**config.mk**
```make
export PLATFORM = ihp-sg13g2
export DESIGN_NAME = bnn_unit
export DESIGN_NICKNAME = d
export VERILOG_FILES = /design/src/rtl/bnn_pkg.sv /design/src/rtl/popcount8.sv /design/src/rtl/bnn_unit.sv
export SDC_FILE = /design/constraint.sdc
export NUM_CORES = 1
export LEC_CHECK = 0
export ABC_CLOCK_PERIOD_IN_PS = 3200
export CAP_MARGIN = 20
export CORE_MARGIN = 20
export CORE_UTILIZATION = 55
export CTS_CLUSTER_SIZE = 7
export DETAILED_ROUTE_END_ITERATION = 8
export DONT_BUFFER_PORTS = 1
export PLACE_DENSITY = 0.75
export SLEW_MARGIN = 0
export SYNTH_ARGS = -nofsm -noshare
export SYNTH_HDL_FRONTEND = slang
export SYNTH_SLANG_ARGS = --single-unit
```
**constraint.sdc**
```tcl
create_clock -name clk -period 3.2 [get_ports clk]
set_input_delay 0.48 -clock clk [delete_from_list [all_inputs] [get_ports clk]]
set_output_delay 0.48 -clock clk [all_outputs]
set_load 0.02 [all_outputs]
```
**src/rtl/bnn_pkg.sv**
```systemverilog
// Shared types and constants for the binary neural-net XNOR/popcount unit.
package bnn_pkg;

  localparam int unsigned BNN_WIDTH = 32;
  localparam int unsigned BNN_CHUNK = 8;
  localparam int unsigned BNN_STEPS = 4;

  typedef enum logic [1:0] {
    FnXnorPc = 2'b00,
    FnAcc    = 2'b01,
    FnClr    = 2'b10,
    FnSign   = 2'b11
  } bnn_func_t;

  typedef enum logic [1:0] {
    StIdle  = 2'b00,
    StCount = 2'b01,
    StDone  = 2'b10
  } bnn_state_t;

  // Maps a 0..32 match count onto a signed -32..+32 activation.
  function automatic logic [BNN_WIDTH-1:0] sign_of_count(input logic [5:0] pop);
    return ({{(BNN_WIDTH - 6){1'b0}}, pop} << 1) - BNN_WIDTH'(BNN_WIDTH);
  endfunction

endpackage

```
**src/rtl/popcount8.sv**
```systemverilog
// Combinational population count of one 8-bit chunk.
module popcount8 (
  input  logic [7:0] data_i,
  output logic [3:0] count_o
);

  always_comb begin
    count_o = '0;
    for (int i = 0; i < 8; i++) begin
      count_o = count_o + 4'(data_i[i]);
    end
  end

endmodule

```
**src/rtl/bnn_unit.sv**
```systemverilog
// Multi-cycle XNOR-popcount unit: one byte per COUNT cycle, with a wrapping 32-bit accumulator.
module bnn_unit
  import bnn_pkg::*;
(
  input  logic                 clk,
  input  logic                 reset,
  input  logic                 start,
  input  logic [1:0]           BNNFuncE,
  input  logic [BNN_WIDTH-1:0] OpA,
  input  logic [BNN_WIDTH-1:0] OpB,
  output logic [BNN_WIDTH-1:0] BNNResult,
  output logic                 busy,
  output logic                 done
);

  bnn_state_t           state_q;
  bnn_func_t            func_q;
  logic [BNN_WIDTH-1:0] opa_q, opb_q, acc_q, result_q;
  logic [5:0]           partial_q;
  logic [1:0]           step_q;
  logic                 busy_q, done_q;

  logic [BNN_WIDTH-1:0] xnor_w;
  logic [7:0]           chunk;
  logic [3:0]           chunk_cnt;
  logic [5:0]           pop_total_d;
  logic [BNN_WIDTH-1:0] acc_d;

  assign xnor_w      = ~(opa_q ^ opb_q);
  assign chunk       = xnor_w[{step_q, 3'b000} +: BNN_CHUNK];
  assign pop_total_d = partial_q + 6'(chunk_cnt);
  assign acc_d       = acc_q + BNN_WIDTH'(pop_total_d);

  popcount8 u_popcount8 (
    .data_i  (chunk),
    .count_o (chunk_cnt)
  );

  always_ff @(posedge clk) begin
    if (reset) begin
      state_q   <= StIdle;
      func_q    <= FnXnorPc;
      opa_q     <= '0;
      opb_q     <= '0;
      acc_q     <= '0;
      result_q  <= '0;
      partial_q <= '0;
      step_q    <= '0;
      busy_q    <= 1'b0;
      done_q    <= 1'b0;
    end else begin
      unique case (state_q)
        // DONE behaves like IDLE for start acceptance, giving back-to-back issue.
        StIdle, StDone: begin
          if (start) begin
            opa_q     <= OpA;
            opb_q     <= OpB;
            func_q    <= bnn_func_t'(BNNFuncE);
            partial_q <= '0;
            step_q    <= '0;
            if (BNNFuncE == FnClr) begin
              state_q  <= StDone;
              acc_q    <= '0;
              result_q <= '0;
              busy_q   <= 1'b0;
              done_q   <= 1'b1;
            end else begin
              state_q <= StCount;
              busy_q  <= 1'b1;
              done_q  <= 1'b0;
            end
          end else begin
            state_q <= StIdle;
            busy_q  <= 1'b0;
            done_q  <= 1'b0;
          end
        end
        StCount: begin
          partial_q <= pop_total_d;
          step_q    <= step_q + 2'd1;
          if (step_q == 2'(BNN_STEPS - 1)) begin
            state_q <= StDone;
            busy_q  <= 1'b0;
            done_q  <= 1'b1;
            unique case (func_q)
              FnXnorPc: result_q <= BNN_WIDTH'(pop_total_d);
              FnAcc: begin
                acc_q    <= acc_d;
                result_q <= acc_d;
              end
              FnSign:  result_q <= sign_of_count(pop_total_d);
              default: result_q <= result_q;
            endcase
          end
        end
        default: begin
          state_q <= StIdle;
          busy_q  <= 1'b0;
          done_q  <= 1'b0;
        end
      endcase
    end
  end

  assign BNNResult = result_q;
  assign busy      = busy_q;
  assign done      = done_q;

endmodule

```
Word level (Yosys, flattened, before mapping)
Cells that the tools add are included. Widths: inputs -> output; s select.

Shifts and indexed selects: 1. Mux-type cells: 24. Divide/modulo/power cells: 0. Order comparisons: 0. Multiply operators: 0. Reduce and logical (&&, ||, !) cells: 8. $add $sub $neg: 11. Bitwise logic cells: 2. Equal/unequal tests: 11.

Operators with widths (number): $mux 32 (5); $pmux 32 s2 (2); $pmux 32 s3 (1); $add 32x6->32 (1); $not 32->32 (1); $shiftx 32x6->8 (1); $xor 32x32->32 (1); $add 4x1->4 (6); $pmux 6 s2 (1); $reduce_and 5->1 (2); $eq 2x2->1 const B (4); $mux 2 (4); $ne 2x2->1 const B (4); $pmux 2 s2 (2); $sub 7x6->8 const B (1); $add 6x4->6 (1); $mux 1 (6); $mux 6 (1); $eq 2x1->1 const B (2); $logic_not 2->1 (2); $ne 4x4->1 const B (1); $pmux 1 s2 (2); $reduce_and 2->1 (2); $add 1x1->2 (1); other kinds (3) (3).

Bits in read-only memories: 0. Output and inout bits: 34. Bits of input ports: 69. Logic and storage cells: 67. Bits in latches: 0. Register bits: 142. Memories kept: 0. Bits in writable memories: 0.

Longest topological paths before layout
Gate-level depths: netlist (run 1).

Word-level depth: 15. Gate-level depth with buffers: 23.

Cells and area by module
Synthesis (run 1) repeated with hierarchy kept, for this count alone.

Cell total of the unflattened synthesis: 1068. Area total of the unflattened synthesis: 15971.3 µm².

By module, submodules not included: bnn_unit (sequential area each 6858.4 µm², cells an instance 1013, instances 1, area each 15378.0 µm²); popcount8 (sequential area each 0.0 µm², cells an instance 55, instances 1, area each 593.3 µm²).

Least setup slack after synthesis (run 1)
No wires, ideal clock.

Path kind: reg-to-reg. Start point: reg step_q[1]. End point: reg result_q[6] (netlist: BNNResult[6]). Library setup time: 0.122 ns. Required time: 3.078 ns. Setup slack: -0.024 ns. Arrival: 3.102 ns. Clock period less this slack: 3.224 ns. Cell stages (with the launch flop): 23. Path through: dfrbpq_1 -> buf_16 -> inv_8 -> mux4_1 -> xnor2_1 -> xnor2_1 -> mux2_1 -> a221oi_1 -> buf_1 -> xnor2_1 -> mux2_1 -> a221oi_1 -> nand2_1 -> buf_4 -> a221oi_1 -> nor4_1 -> o21ai_1 -> buf_4 -> and3_1 -> buf_8 -> buf_8 -> nand4_1 -> nand3_1.

Longest elaborated chain between the ends: 13. Elaborated cells between the ends (all ways): 17. Classes of those cells: add/sub (10); eq/ne (2); shift (1); mux (3); reduce/logical (1).

Ends and longest elaborated chain: start, declared (line bnn_unit.sv:20) `logic [1:0] step_q;`; start signal, assigned (line bnn_unit.sv:80) `step_q <= step_q + 2'd1;`; $shiftx 32x6->8 (line bnn_unit.sv:30) `assign chunk = xnor_w[{step_q, 3'b000} +: BNN_CHUNK];`; $add 1x1->2 (line popcount8.sv:10) `count_o = count_o + 4'(data_i[i]);`; $add 4x1->4 (6 in series) (line popcount8.sv:10); $add 6x4->6 (line bnn_unit.sv:31) `assign pop_total_d = partial_q + 6'(chunk_cnt);`; $add 32x6->32 / $sub 7x6->8 (equally long branches) (line bnn_unit.sv:32, bnn_pkg.sv:23); $pmux 32 s3 (line bnn_unit.sv:85) `unique case (func_q)`; $mux 32 (line bnn_unit.sv:81) `if (step_q == 2'(BNN_STEPS - 1)) begin`; $pmux 32 s2 (line bnn_unit.sv:52) `unique case (state_q)`; end signal, assigned (line bnn_unit.sv:86) `FnXnorPc: result_q <= BNN_WIDTH'(pop_total_d);`; end signal, assigned (line bnn_unit.sv:91) `FnSign: result_q <= sign_of_count(pop_total_d);`; end signal, assigned (line bnn_unit.sv:92) `default: result_q <= result_q;`; end, declared (line bnn_unit.sv:18) `logic [BNN_WIDTH-1:0] opa_q, opb_q, acc_q, result_q;`.

Parallel ways exist; a longest one is shown, timed or not. The select of a mux whose other input is x is not followed. A chain may end at the register's enable or synchronous reset.

Worst setup path in the final report (run 1)
Start point: reg opb_q[0]. End point: reg result_q[25] (netlist: BNNResult[25]).

Longest elaborated chain between the ends: 15. Elaborated cells between the ends (all ways): 16. Classes of those cells: add/sub (10); shift (1); mux (3); bitwise (2).

Ends and longest elaborated chain: start, declared (line bnn_unit.sv:18); start signal, assigned (line bnn_unit.sv:57) `opb_q <= OpB;`; $xor 32x32->32 (*) (line bnn_unit.sv:29) `assign xnor_w = ~(opa_q ^ opb_q);`; $not 32->32 (*) (line bnn_unit.sv:29); $shiftx 32x6->8 (*) (line bnn_unit.sv:30); $add 1x1->2 (*) (line popcount8.sv:10); $add 4x1->4 (*) (6 in series) (line popcount8.sv:10); $add 6x4->6 (*) (line bnn_unit.sv:31); $add 32x6->32 / $sub 7x6->8 (equally long branches) (line bnn_unit.sv:32, bnn_pkg.sv:23); $pmux 32 s3 (*) (line bnn_unit.sv:85); $mux 32 (*) (line bnn_unit.sv:81); $pmux 32 s2 (*) (line bnn_unit.sv:52).

Every way passes the cells marked *; elsewhere a longest branch is shown, timed or not. The select of a mux whose other input is x is not followed.

==> summary.txt, run 1 <==
Status
  • Status: complete, but fails checks
  • Failing checks: fanout limit, setup timing

Critical path
  • Worst Setup End Kind: flip-flop
  • Crit path max fanout: 8
  • Reg2Reg Depth: 23
  • Worst path max stage delay: approximately 260 ps
  • Critical Path RT: approximately 3400 ps
  • Critical-path top delay cell: mux4_1
  • Cell Chain, Critical Path: xnor2_1 > mux4_1 > buf_1 > buf_1 > nor3_1 > nor3_1 > or4_1 > a21oi_2 > xnor2_1 > mux2_1 > a221oi_1 > buf_2 > o21ai_1 > buf_2 > nand4_1 > nand3_1 > o21ai_1 > nand3_1 > buf_2 > buf_8 > buf_16 > nand4_1 > nand4_1
  • Startpoint Class: flip-flop
  • Crit path DAT: roughly 3500 ps
  • CP Class: reg2reg

Route
  • # DRC: 0
  • Metal4 routed WL: 2120 um
  • Starting DRT DRC Count: between 500 and 600
  • Pre-antenna DRT Iters: 5
  • Final WL: 39600 um
  • Vias per cell: 6.38
  • Routed wl Metal3: 17500 um
  • DR WL/cell: 25.3 um
  • Metal2 wire length: approximately 20000 um
  • Antenna viol nets, final: 0
  • DR vias: around 10000

STA
  • Min Tclk post-route: roughly 3300 ps
  • Max-fanout violation count: 1
  • Hold Slack: about 190 ps
  • Rel. slew slack: between 80 and 90%
  • Final setup fails: 36
  • Fin. max-slew vios: 0
  • Part of the cycle the worst path needs: 102%
  • Fin. Hold Viols: 0
  • Final worst slack: -73.6 ps
  • Slew @ Worst Pin: about 420 ps
  • Final Skew: slightly above 10 ps
  • FMAX: about 0.31 GHz
  • RSZ-0062 raised after global routing: yes

Logic synthesis
  • Post-Synthesis Cells: 1290
  • Mux contribution to synthesized area: ~4.0%
  • Ranking of synthesized cells by area: dfrbpq_1 38%, nand2_1 9.1%, a21oi_1 6.2%
  • Complex-gate fraction of the synthesized area: a little under an eighth
  • Fraction of synthesized cell area in xor and xnor cells: under 10%
  • Synthesized area: about 0.018 mm2
  • Yosys top cell area share: between 30% and 40%
  • Synth top cells by count: 225 x nand2_1, 140 x dfrbpq_1, 124 x a21oi_1
  • Count leader, synth: nand2_1
  • Ys flop type: dfrbpq_1
  • Yosys top cell by area: dfrbpq_1
  • Flip-flop and latch count after synthesis: 140
  • Fraction of the mapped netlist area in simple logic gates: between 30% and 40%
  • Avg Inst Size Synth: 14.0 um2
  • Synth warn: 1
  • Synth unique cells: 37
  • Seq/Total Area, Yosys: 38.0%
  • Main combinational cell family by area after synthesis: simple AND/OR/NAND/NOR gates

Layout
  • # fillers: about 1600
  • Layout Cells excl Fill: 1564
  • Share of layout cells above drive strength 1: around 9%
  • Post-Layout Inst Area: ~0.022 mm2
  • Final Net Count: roughly 1600
  • Diode count: 0
  • Layout area overhead: 19.9%
  • Final core utilization: approximately two thirds

Die
  • Vert. Die Dim: 221 um
  • Die Width: 221 um
  • Die Footprint: just under 0.05 mm2
  • Boundary pin count: approximately 100
  • Rows: 47
  • Tap cell count: 0
  • Core footprint: 0.0321 mm2
  • Initial Util: between 50% and 60%

Global route
  • Pin count of the biggest net entering global routing: approximately 160
  • First-pass GRT wire length: approximately 61000 um
  • Vias in the first global route: around 9500
  • Initial antenna violation count: 0
  • Global route overflow: 0
  • Global Route Usage Sum: around a tenth

Power
  • Static leakage: 795 nW
  • Worst vdd ir: 5.05 mV
  • Power per Cell Area: around 260 mW/mm2
  • Total power draw: around 0.0056 W

Clock network
  • Worst skew pair latency: about 370 ps
  • H-tree depth: 5
  • CTS Hold Buffers Added: 0
  • CTS Root Cell: buf_8
  • Clock sinks: 140
  • CTS tree: built
  • Clock buffer depth: 3
  • CTS buffer count: between 40 and 50
  • Clk pin slew, worst setup/hold paths: around 30 ps

Place
  • Buffers added on ports: 0
  • Dpl hpwl: slightly below 30000 um
  • Placed cell area: slightly below 0.02 mm2
  • Placed cells: between 1000 and 1500
  • Final GP Congestion: between 0.5 and 0.6

Worst hold path
  • Hold WC Path Type: in2reg
  • Hold depth: 1

Flow run
  • Max_cap viols: 0
[report_power, final]
part / internal (W) / switching [W]
Sequential: 0.00248 / 0.0000604
Clock: 0.00149 / 0.000663
Combinational: 0.000384 / 0.000536
Total: 0.00436 / 0.00126
[repair_timing]
action,in CTS,in global routing
setup buffers,13,27
setup endpoints to repair,48,57
hold endpoints to repair,0,0
resized for setup,14,75
pin swaps,20,58
[cells by family after synthesis]
| logic type | Yosys count |
|---|---|
| buf+inv | 180 |
| simple gates | 651 |
| other cells | 1 |
| xor+xnor | 82 |
| mux | 24 |
| flops | 140 |
| compound gates | 212 |
[layout by cell type, fill, tap and decap left out, drive strengths merged]
master and instances:
nor4 31, nand3b 6, inv 62, nand4 101, nand2 226, tiehi 140, xor2 34, and4 4
mux2 10, xnor2 48, or3 3, nand2b 11, or4 5, nor2 73, and3 10, nand3 92
and2 24, a21oi 124, mux4 14, nor3 37, a21o 6, a221oi 11, or2 5, dfrbpq 140
o21ai 46, nor2b 23, buf 253, a22oi 25
[worst paths after layout]
kind,to,from,slack [ps]
setup reg to reg,BNNResult[25]$_SDFFE_PP0P_,opb_q[0]$_SDFFE_PP0P_,-70
hold / removal,acc_q[26]$_SDFFE_PP0P_,reset,190
setup / recovery,BNNResult[25]$_SDFFE_PP0P_,opb_q[0]$_SDFFE_PP0P_,-70
hold reg to reg,opb_q[19]$_SDFFE_PP0P_,opb_q[19]$_SDFFE_PP0P_,310
[routing by layer]
metal	global-route usage (%)	vias up	part of all wire, %
Metal1	-	5035	-
Metal2	26.3	4530	50
Metal3	16.7	412	44
Metal4	0.209	8	5.3
Metal5	0	-	0.083
[cell type report]
type	instances	area [um2]	area share [%]
Timing Repair Buffer	204	2100	9.70
Multi-Input combinational cell	969	9750	45.1
Clock inverter	12	65.3	0.302
Clock buffer	49	1500	6.95
Sequential cell	140	6900	31.9
Tie cell	140	1020	4.70
Inverter	50	298	1.38
[per-stage QoR]
stage	setup TNS (ps)	setup slack, ps
detailed placement	-1370	-86.4
CTS	0	1.96
global placement	0	18.1
global route	-12920	-292
finish	-796	-73.6
floorplan	0	8.47
[flip-flops by register name, summed over array words and instances, names as in the netlist]
signal	flops
step_q	2
BNNResult	32
opa_q	32
done	1
opb_q	32
busy	1
partial_q	6
acc_q	32
func_q	2
[critical path: cells and delay by family (launching register included)]
kind | cells | cell delay, ps
and+or+nand+nor | 8 | 940
muxes | 2 | 460
buffers and inverters | 7 | 730
AOI/OAI and AO/OA | 4 | 540
DFF | 1 | 210
xor gates and xnor gates | 2 | 260
Power figures use the tool's default switching activity.
==> inputs of run 2 (changes only) <==
--- a/config.mk
+++ b/config.mk
@@ -7,12 +7,14 @@
 export LEC_CHECK = 0
 export ABC_CLOCK_PERIOD_IN_PS = 3200
 export CAP_MARGIN = 20
+export CELL_PAD_IN_SITES_DETAIL_PLACEMENT = 1
+export CELL_PAD_IN_SITES_GLOBAL_PLACEMENT = 1
 export CORE_MARGIN = 20
-export CORE_UTILIZATION = 55
+export CORE_UTILIZATION = 45
 export CTS_CLUSTER_SIZE = 7
 export DETAILED_ROUTE_END_ITERATION = 8
 export DONT_BUFFER_PORTS = 1
-export PLACE_DENSITY = 0.75
+export PLACE_DENSITY_LB_ADDON = 0.1
 export SLEW_MARGIN = 0
 export SYNTH_ARGS = -nofsm -noshare
 export SYNTH_HDL_FRONTEND = slang
==> run 2 against run 1 <==
Compared with the run above:
- the flow still finishes with violations (fanout limit, setup timing)
- first-iteration DRC count decreased by 19%
- setup slack got worse by 58 ps
- sequential power about the same
==> summary.txt, run 2 (synthesis results as in run 1) <==
STA
  • Final Skew: 6.38 ps (was 10.4 ps)
  • Part of the cycle the worst path needs: 104% (was 102%)
  • FMAX: 0.300 GHz (was 0.305 GHz)
  • Final worst slack: -132 ps (was -73.6 ps)
  • Max-fanout violation count: 1 (unchanged)
  • Rel. slew slack: 81.1% (was 83.1%)
  • Setup TNS: -1870 ps (was -796 ps)
  • Min Tclk post-route: 3330 ps (was 3270 ps)
  • Fin. max-slew vios: 0 (unchanged)
  • Final setup fails: 47 (was 36)
  • Fin. Hold Viols: 0 (unchanged)
  • Slew @ Worst Pin: 475 ps (was 424 ps)
  • RSZ-0062 raised after global routing: yes (unchanged)
  • Hold Slack: 180 ps (was 192 ps)

Die
  • Core footprint: 0.0392 mm2 (was 0.0321 mm2)
  • Die Footprint: 0.0577 mm2 (was 0.0489 mm2)
  • Vert. Die Dim: 240 um (was 221 um)
  • Rows: 52 (was 47)
  • Initial Util: 46.0% (was 56.1%)
  • Boundary pin count: 103 (unchanged)
  • Die Width: 240 um (was 221 um)
  • Tap cell count: 0 (unchanged)

Route
  • Vias per cell: 6.25 (was 6.38)
  • Starting DRT DRC Count: 477 (was 590)
  • DR vias: 9942 (was 9985)
  • Antenna viol nets, final: 0 (unchanged)
  • Metal4 routed WL: 1440 um (was 2120 um)
  • Routed wl Metal3: 17700 um (was 17500 um)
  • Metal2 wire length: 24200 um (was 20000 um)
  • Final WL: 43400 um (was 39600 um)
  • DR WL/cell: 27.3 um (was 25.3 um)
  • # DRC: 0 (unchanged)
  • Pre-antenna DRT Iters: 5 (unchanged)

Worst hold path
  • Hold WC Path Type: in2reg (unchanged)

Status
  • Failing checks: fanout limit, setup timing (unchanged)
  • Status: complete, but fails checks (unchanged)

Power
  • Reg power frac: 44.4% (was 45.2%)
  • Combinational power share: 17.6% (was 16.4%)
  • Power per Cell Area: 265 mW/mm2 (was 260 mW/mm2)
  • Worst vdd ir: 5.80 mV (was 5.05 mV)
  • Sw Ratio: 23.0% (was 22.4%)
  • Clk network pwr share: 38.0% (was 38.4%)
  • Internal Power: 0.00439 W (was 0.00436 W)
  • Total power draw: 0.00570 W (was 0.00562 W)
  • Static leakage: 1060 nW (was 795 nW)
  • Sw Pwr: 0.00131 W (was 0.00126 W)

Layout
  • # fillers: 2799 (was 1567)
  • Area of the multi-input gates: 0.00976 mm2 (was 0.00975 mm2)
  • Storage element area: 0.00686 mm2 (was 0.00690 mm2)
  • Post-Layout Inst Area: 0.0215 mm2 (was 0.0216 mm2)
  • Layout area overhead: 19.3% (was 19.9%)
  • Final Net Count: 1649 (was 1623)
  • Share of layout cells above drive strength 1: 6.86% (was 9.14%)
  • Most frequent cells in the layout: 225 x nand2_1, 191 x buf_1, 140 x tiehi, 137 x dfrbpq_1, 120 x a21oi_1 (was 222 x nand2_1, 150 x buf_1, 140 x tiehi, 122 x a21oi_1, 116 x dfrbpq_1)
  • Most common cell after layout, fill and taps aside: nand2_1 (unchanged)
  • Diode count: 0 (unchanged)

Place
  • Final GP Congestion: 0.528 (was 0.543)
  • Buffers added on ports: 0 (unchanged)
  • Dpl hpwl: 33000 um (was 29000 um)
  • Placed cell area: 0.0196 mm2 (was 0.0192 mm2)
  • Setup WS pre-CTS: -13.8 ps (was -86.4 ps)

Critical path
  • Critical Path RT: 3460 ps (was 3420 ps)
  • Startpoint Class: flip-flop (unchanged)
  • Crit path DAT: 3590 ps (was 3500 ps)
  • Crit path max fanout: 8 (unchanged)
  • Worst Setup End Kind: flip-flop (unchanged)
  • CP Class: reg2reg (unchanged)

Clock network
  • CTS buffer count: 49 (unchanged)
  • Clock buffer depth: 3 (unchanged)
  • CTS tree: built (unchanged)
  • CTS Root Cell: buf_8 (unchanged)
  • CTS Hold Buffers Added: 0 (unchanged)
  • Clock sinks: 140 (unchanged)
  • Worst skew pair latency: 370 ps (about the same)
  • Clk pin slew, worst setup/hold paths: 30 ps (about the same)
  • H-tree depth: 5 (unchanged)

Global route
  • Global Route Usage Sum: 9.85% (was 10.5%)
  • First-pass GRT wire length: 67900 um (was 61300 um)
  • Initial antenna violation count: 0 (unchanged)
  • Global route overflow: 0 (unchanged)
  • Pin count of the biggest net entering global routing: 162 (unchanged)
  • Vias in the first global route: 10100 (was 9518)

Flow run
  • Max_cap viols: 0 (unchanged)
-- run 2: area by class of cell --
class	instances	area share [%]
inverter	50	1.38
clock inverter	12	0.303
multi-input combinational	969	45.3
sequential	140	31.9
tie	140	4.72
clock buffer	49	6.99
timing repair buffer	230	9.38
-- run 2: layer usage --
metal | vias to the layer above | part of all wire [%] | global-route usage [%]
Metal3 | 249 | 41 | 14.3
Metal5 | - | 0.048 | 0
Metal1 | 5076 | - | -
Metal4 | 10 | 3.3 | 0.128
Metal2 | 4607 | 56 | 26.3
-- run 2: worst max-delay path: stages, from the launching register on --
cell and delay (ps):
dfrbpq_2 190, xor2_1 150, mux4_1 230, xnor2_1 140
xnor2_1 160, buf_2 130, xnor2_1 190, buf_1 130
or2_1 90, nand4_1 120, mux2_1 160, a221oi_1 150
buf_2 130, o21ai_1 110, buf_4 130, buf_1 80
a21oi_2 80, o21ai_1 120, buf_1 100, nor2b_2 80
a221oi_1 170, buf_2 140, mux2_1 160, or2_1 100
-- run 2: what timing repair did --
item	4_1_cts	5_1_grt
cloned	0	0
setup buffers	12	16
setup endpoints to repair	32	56
gates resized for setup	12	22
pin swaps	18	48
hold endpoints to repair	0	0
-- run 2: final timing paths --
check | slack (ps) | endpoint | cells past startpoint | start
setup / recovery | -130 | acc_q[5]$_SDFFE_PP0P_ | 23 | opa_q[20]$_SDFFE_PP0P_
hold / removal | 180 | acc_q[26]$_SDFFE_PP0P_ | 1 | reset
setup reg to reg | -130 | acc_q[5]$_SDFFE_PP0P_ | 23 | opa_q[20]$_SDFFE_PP0P_
hold reg to reg | 300 | opa_q[29]$_SDFFE_PP0P_ | 2 | opa_q[29]$_SDFFE_PP0P_
-- run 2: power by group through the flow --
stage / logic, W / registers, W / clock network (W)
4_1_cts: 0.000960 / 0.00253 / 0.00220
6_report: 0.00100 / 0.00253 / 0.00217
3_3_place_gp: 0.000913 / 0.00255 / 0
3_5_place_dp: 0.000932 / 0.00255 / 0
5_1_grt: 0.00110 / 0.00254 / 0.00228
2_1_floorplan: 0.000660 / 0.00253 / 0
-- run 2: through the flow --
step | utilization [%] | cells
5_1_grt | 54.9 | 1590
3_5_place_dp | 49.9 | 1506
6_report | 54.9 | 1590
3_3_place_gp | 49.9 | 1506
2_1_floorplan | - | 1429
4_1_cts | 54.3 | 1578
==> inputs of run 3 (changes only) <==
--- a/config.mk
+++ b/config.mk
@@ -10,7 +10,8 @@
 export CELL_PAD_IN_SITES_DETAIL_PLACEMENT = 1
 export CELL_PAD_IN_SITES_GLOBAL_PLACEMENT = 1
 export CORE_MARGIN = 20
-export CORE_UTILIZATION = 45
+export CORE_UTILIZATION = 30
+export CTS_CLUSTER_DIAMETER = 120
 export CTS_CLUSTER_SIZE = 7
 export DETAILED_ROUTE_END_ITERATION = 8
 export DONT_BUFFER_PORTS = 1
==> run 3 against run 2 <==
Compared with the run above:
- the flow still finishes with violations (fanout limit, setup timing)
- clock skew is 1.5 ps higher
- clock-buffer cell count unchanged
- global-route usage decreased by 2.2 points
- die area grew 41%
- clock power up 2%
- first-iteration DRC count fell by 20%
- sequential share of layout area shrank 0.96 points
- flip-flop and latch count stayed put
- combinational power about the same
- critical endpoint is now BNNResult[13]$_SDFFE_PP0P_
- largest power group unchanged
==> summary.txt, run 3 (synthesis results as in run 1) <==
Critical path
  • CP Class: reg2reg (unchanged)
  • Crit path max fanout: 8 (unchanged)
  • Crit path DAT: 3550 ps (was 3590 ps)
  • Reg2Reg Depth: 25 (was 23)
  • Worst Setup End Kind: flip-flop (unchanged)
  • Startpoint Class: flip-flop (unchanged)
  • Critical Path RT: 3420 ps (was 3460 ps)

Route
  • DR vias: 9734 (was 9942)
  • Antenna viol nets, final: 0 (unchanged)
  • Starting DRT DRC Count: 381 (was 477)
  • Final WL: 47300 um (was 43400 um)
  • Vias per cell: 5.88 (was 6.25)
  • DR WL/cell: 28.6 um (was 27.3 um)
  • # DRC: 0 (unchanged)
  • Pre-antenna DRT Iters: 4 (was 5)

Layout
  • Final Net Count: 1715 (was 1649)
  • Most common cell after layout, fill and taps aside: buf_1 (was nand2_1)
  • Most frequent cells in the layout: 233 x buf_1, 224 x nand2_1, 140 x tiehi, 134 x dfrbpq_1, 121 x a21oi_1 (was 225 x nand2_1, 191 x buf_1, 140 x tiehi, 137 x dfrbpq_1, 120 x a21oi_1)
  • Share of layout cells above drive strength 1: 7.85% (was 6.86%)
  • Diode count: 0 (unchanged)
  • Layout area overhead: 23.1% (was 19.3%)
  • Layout Cells excl Fill: 1656 (was 1590)
  • Post-Layout Inst Area: 0.0222 mm2 (was 0.0215 mm2)

STA
  • Rel. slew slack: 77.3% (was 81.1%)
  • Final setup fails: 47 (unchanged)
  • Fin. max-slew vios: 0 (unchanged)
  • Final Skew: 7.84 ps (was 6.38 ps)
  • Part of the cycle the worst path needs: 104% (about the same)
  • Setup TNS: -2250 ps (was -1870 ps)
  • Max-fanout violation count: 1 (unchanged)
  • FMAX: 0.301 GHz (was 0.300 GHz)
  • Fin. Hold Viols: 0 (unchanged)
  • Min Tclk post-route: 3330 ps (about the same)
  • Final worst slack: -126 ps (was -132 ps)
  • Slew @ Worst Pin: 569 ps (was 475 ps)
  • RSZ-0062 raised after global routing: yes (unchanged)

Clock network
  • Worst skew pair latency: 380 ps (was 370 ps)
  • Clk pin slew, worst setup/hold paths: 30 ps (about the same)
  • CTS buffer count: 49 (unchanged)
  • CTS Hold Buffers Added: 0 (unchanged)
  • H-tree depth: 5 (unchanged)
  • Clock sinks: 140 (unchanged)
  • Clock buffer depth: 3 (unchanged)
  • CTS tree: built (unchanged)
  • CTS Root Cell: buf_8 (unchanged)

Power
  • Total power draw: 0.00576 W (was 0.00570 W)
  • Worst vdd ir: 4.65 mV (was 5.80 mV)
  • Power per Cell Area: 259 mW/mm2 (was 265 mW/mm2)
  • Static leakage: 2270 nW (was 1060 nW)

Die
  • Tap cell count: 0 (unchanged)
  • Rows: 64 (was 52)
  • Boundary pin count: 103 (unchanged)
  • Die Width: 285 um (was 240 um)
  • Vert. Die Dim: 285 um (was 240 um)
  • Core footprint: 0.0592 mm2 (was 0.0392 mm2)
  • Die Footprint: 0.0814 mm2 (was 0.0577 mm2)
  • Initial Util: 30.5% (was 46.0%)

Worst hold path
  • Hold depth: 1 (unchanged)
  • Hold WC Path Type: in2reg (unchanged)

Place
  • Buffers added on ports: 0 (unchanged)
  • Placed cells: 1569 (was 1506)
  • Dpl hpwl: 36200 um (was 33000 um)
  • Final GP Congestion: 0.486 (was 0.528)
  • Setup WS pre-CTS: -225 ps (was -13.8 ps)
  • Placed cell area: 0.0202 mm2 (was 0.0196 mm2)

Global route
  • Pin count of the biggest net entering global routing: 162 (unchanged)
  • Initial antenna violation count: 0 (unchanged)
  • Global route overflow: 0 (unchanged)
  • Global Route Usage Sum: 7.62% (was 9.85%)
  • First-pass GRT wire length: 72000 um (was 67900 um)
  • Vias in the first global route: 10500 (was 10100)

Flow run
  • Max_cap viols: 0 (unchanged)

Status
  • Status: complete, but fails checks (unchanged)
  • Failing checks: fanout limit, setup timing (unchanged)
run 3: area by class of cell:
type,count,area (um2)
clock buffer,49,1500
clock inverter,12,65.3
fill,4336,37000
inverter,50,298
multi-input combinational,969,9730
sequential,140,6870
tie,140,1020
timing repair buffer,296,2730
run 3: through the flow:
step                      utilization [%]  hold slack, ps
after floorplan                         -             285
after CTS                            37.1             164
after global placement               34.1             297
after global routing                 37.5             159
final                                37.5             190
after detailed placement             34.1             300
run 3: worst max-delay path, stage by stage (launching register included):
cell and delay, ps:
dfrbpq_2 220, xor2_1 130, mux4_1 230, xnor2_1 140, buf_1 100, buf_1 60
buf_1 60, a21oi_1 30, or4_1 230, a21oi_2 90, xnor2_1 130, mux2_1 200
a221oi_1 180, buf_2 130, buf_2 80, nand2_2 80, buf_8 100, nand3_1 50
nand4_1 150, a22oi_1 150, nand3_1 140, buf_8 130, buf_16 80, buf_8 70
nand4_1 40, nand4_1 140
run 3: power breakdown:
group | total, W | internal, W | switching (W)
Sequential | 0.00253 | 0.00247 | 0.0000561
Combinational | 0.00102 | 0.000442 | 0.000577
Clock | 0.00221 | 0.00149 | 0.000710
run 3: worst paths after layout:
check	startpoint	endpoint	slack, ps
setup / recovery	opa_q[17]$_SDFFE_PP0P_	BNNResult[13]$_SDFFE_PP0P_	-130
hold / removal	reset	acc_q[26]$_SDFFE_PP0P_	190
setup reg to reg	opa_q[17]$_SDFFE_PP0P_	BNNResult[13]$_SDFFE_PP0P_	-130
hold reg to reg	opb_q[29]$_SDFFE_PP0P_	opb_q[29]$_SDFFE_PP0P_	300
run 3: timing repair:
item | 4_1_cts | 5_1_grt
resized for setup | 17 | 26
setup buffers | 13 | 16
setup endpoints to repair | 56 | 58
pin swaps | 31 | 42
run 3: layer usage:
metal / track usage, % / share of wire [%] / routed length (um)
Metal5: 0 / 0 / 0
Metal4: 0 / 0.85 / 404
Metal3: 13.0 / 46 / 22000
Metal2: 18.0 / 53 / 24900
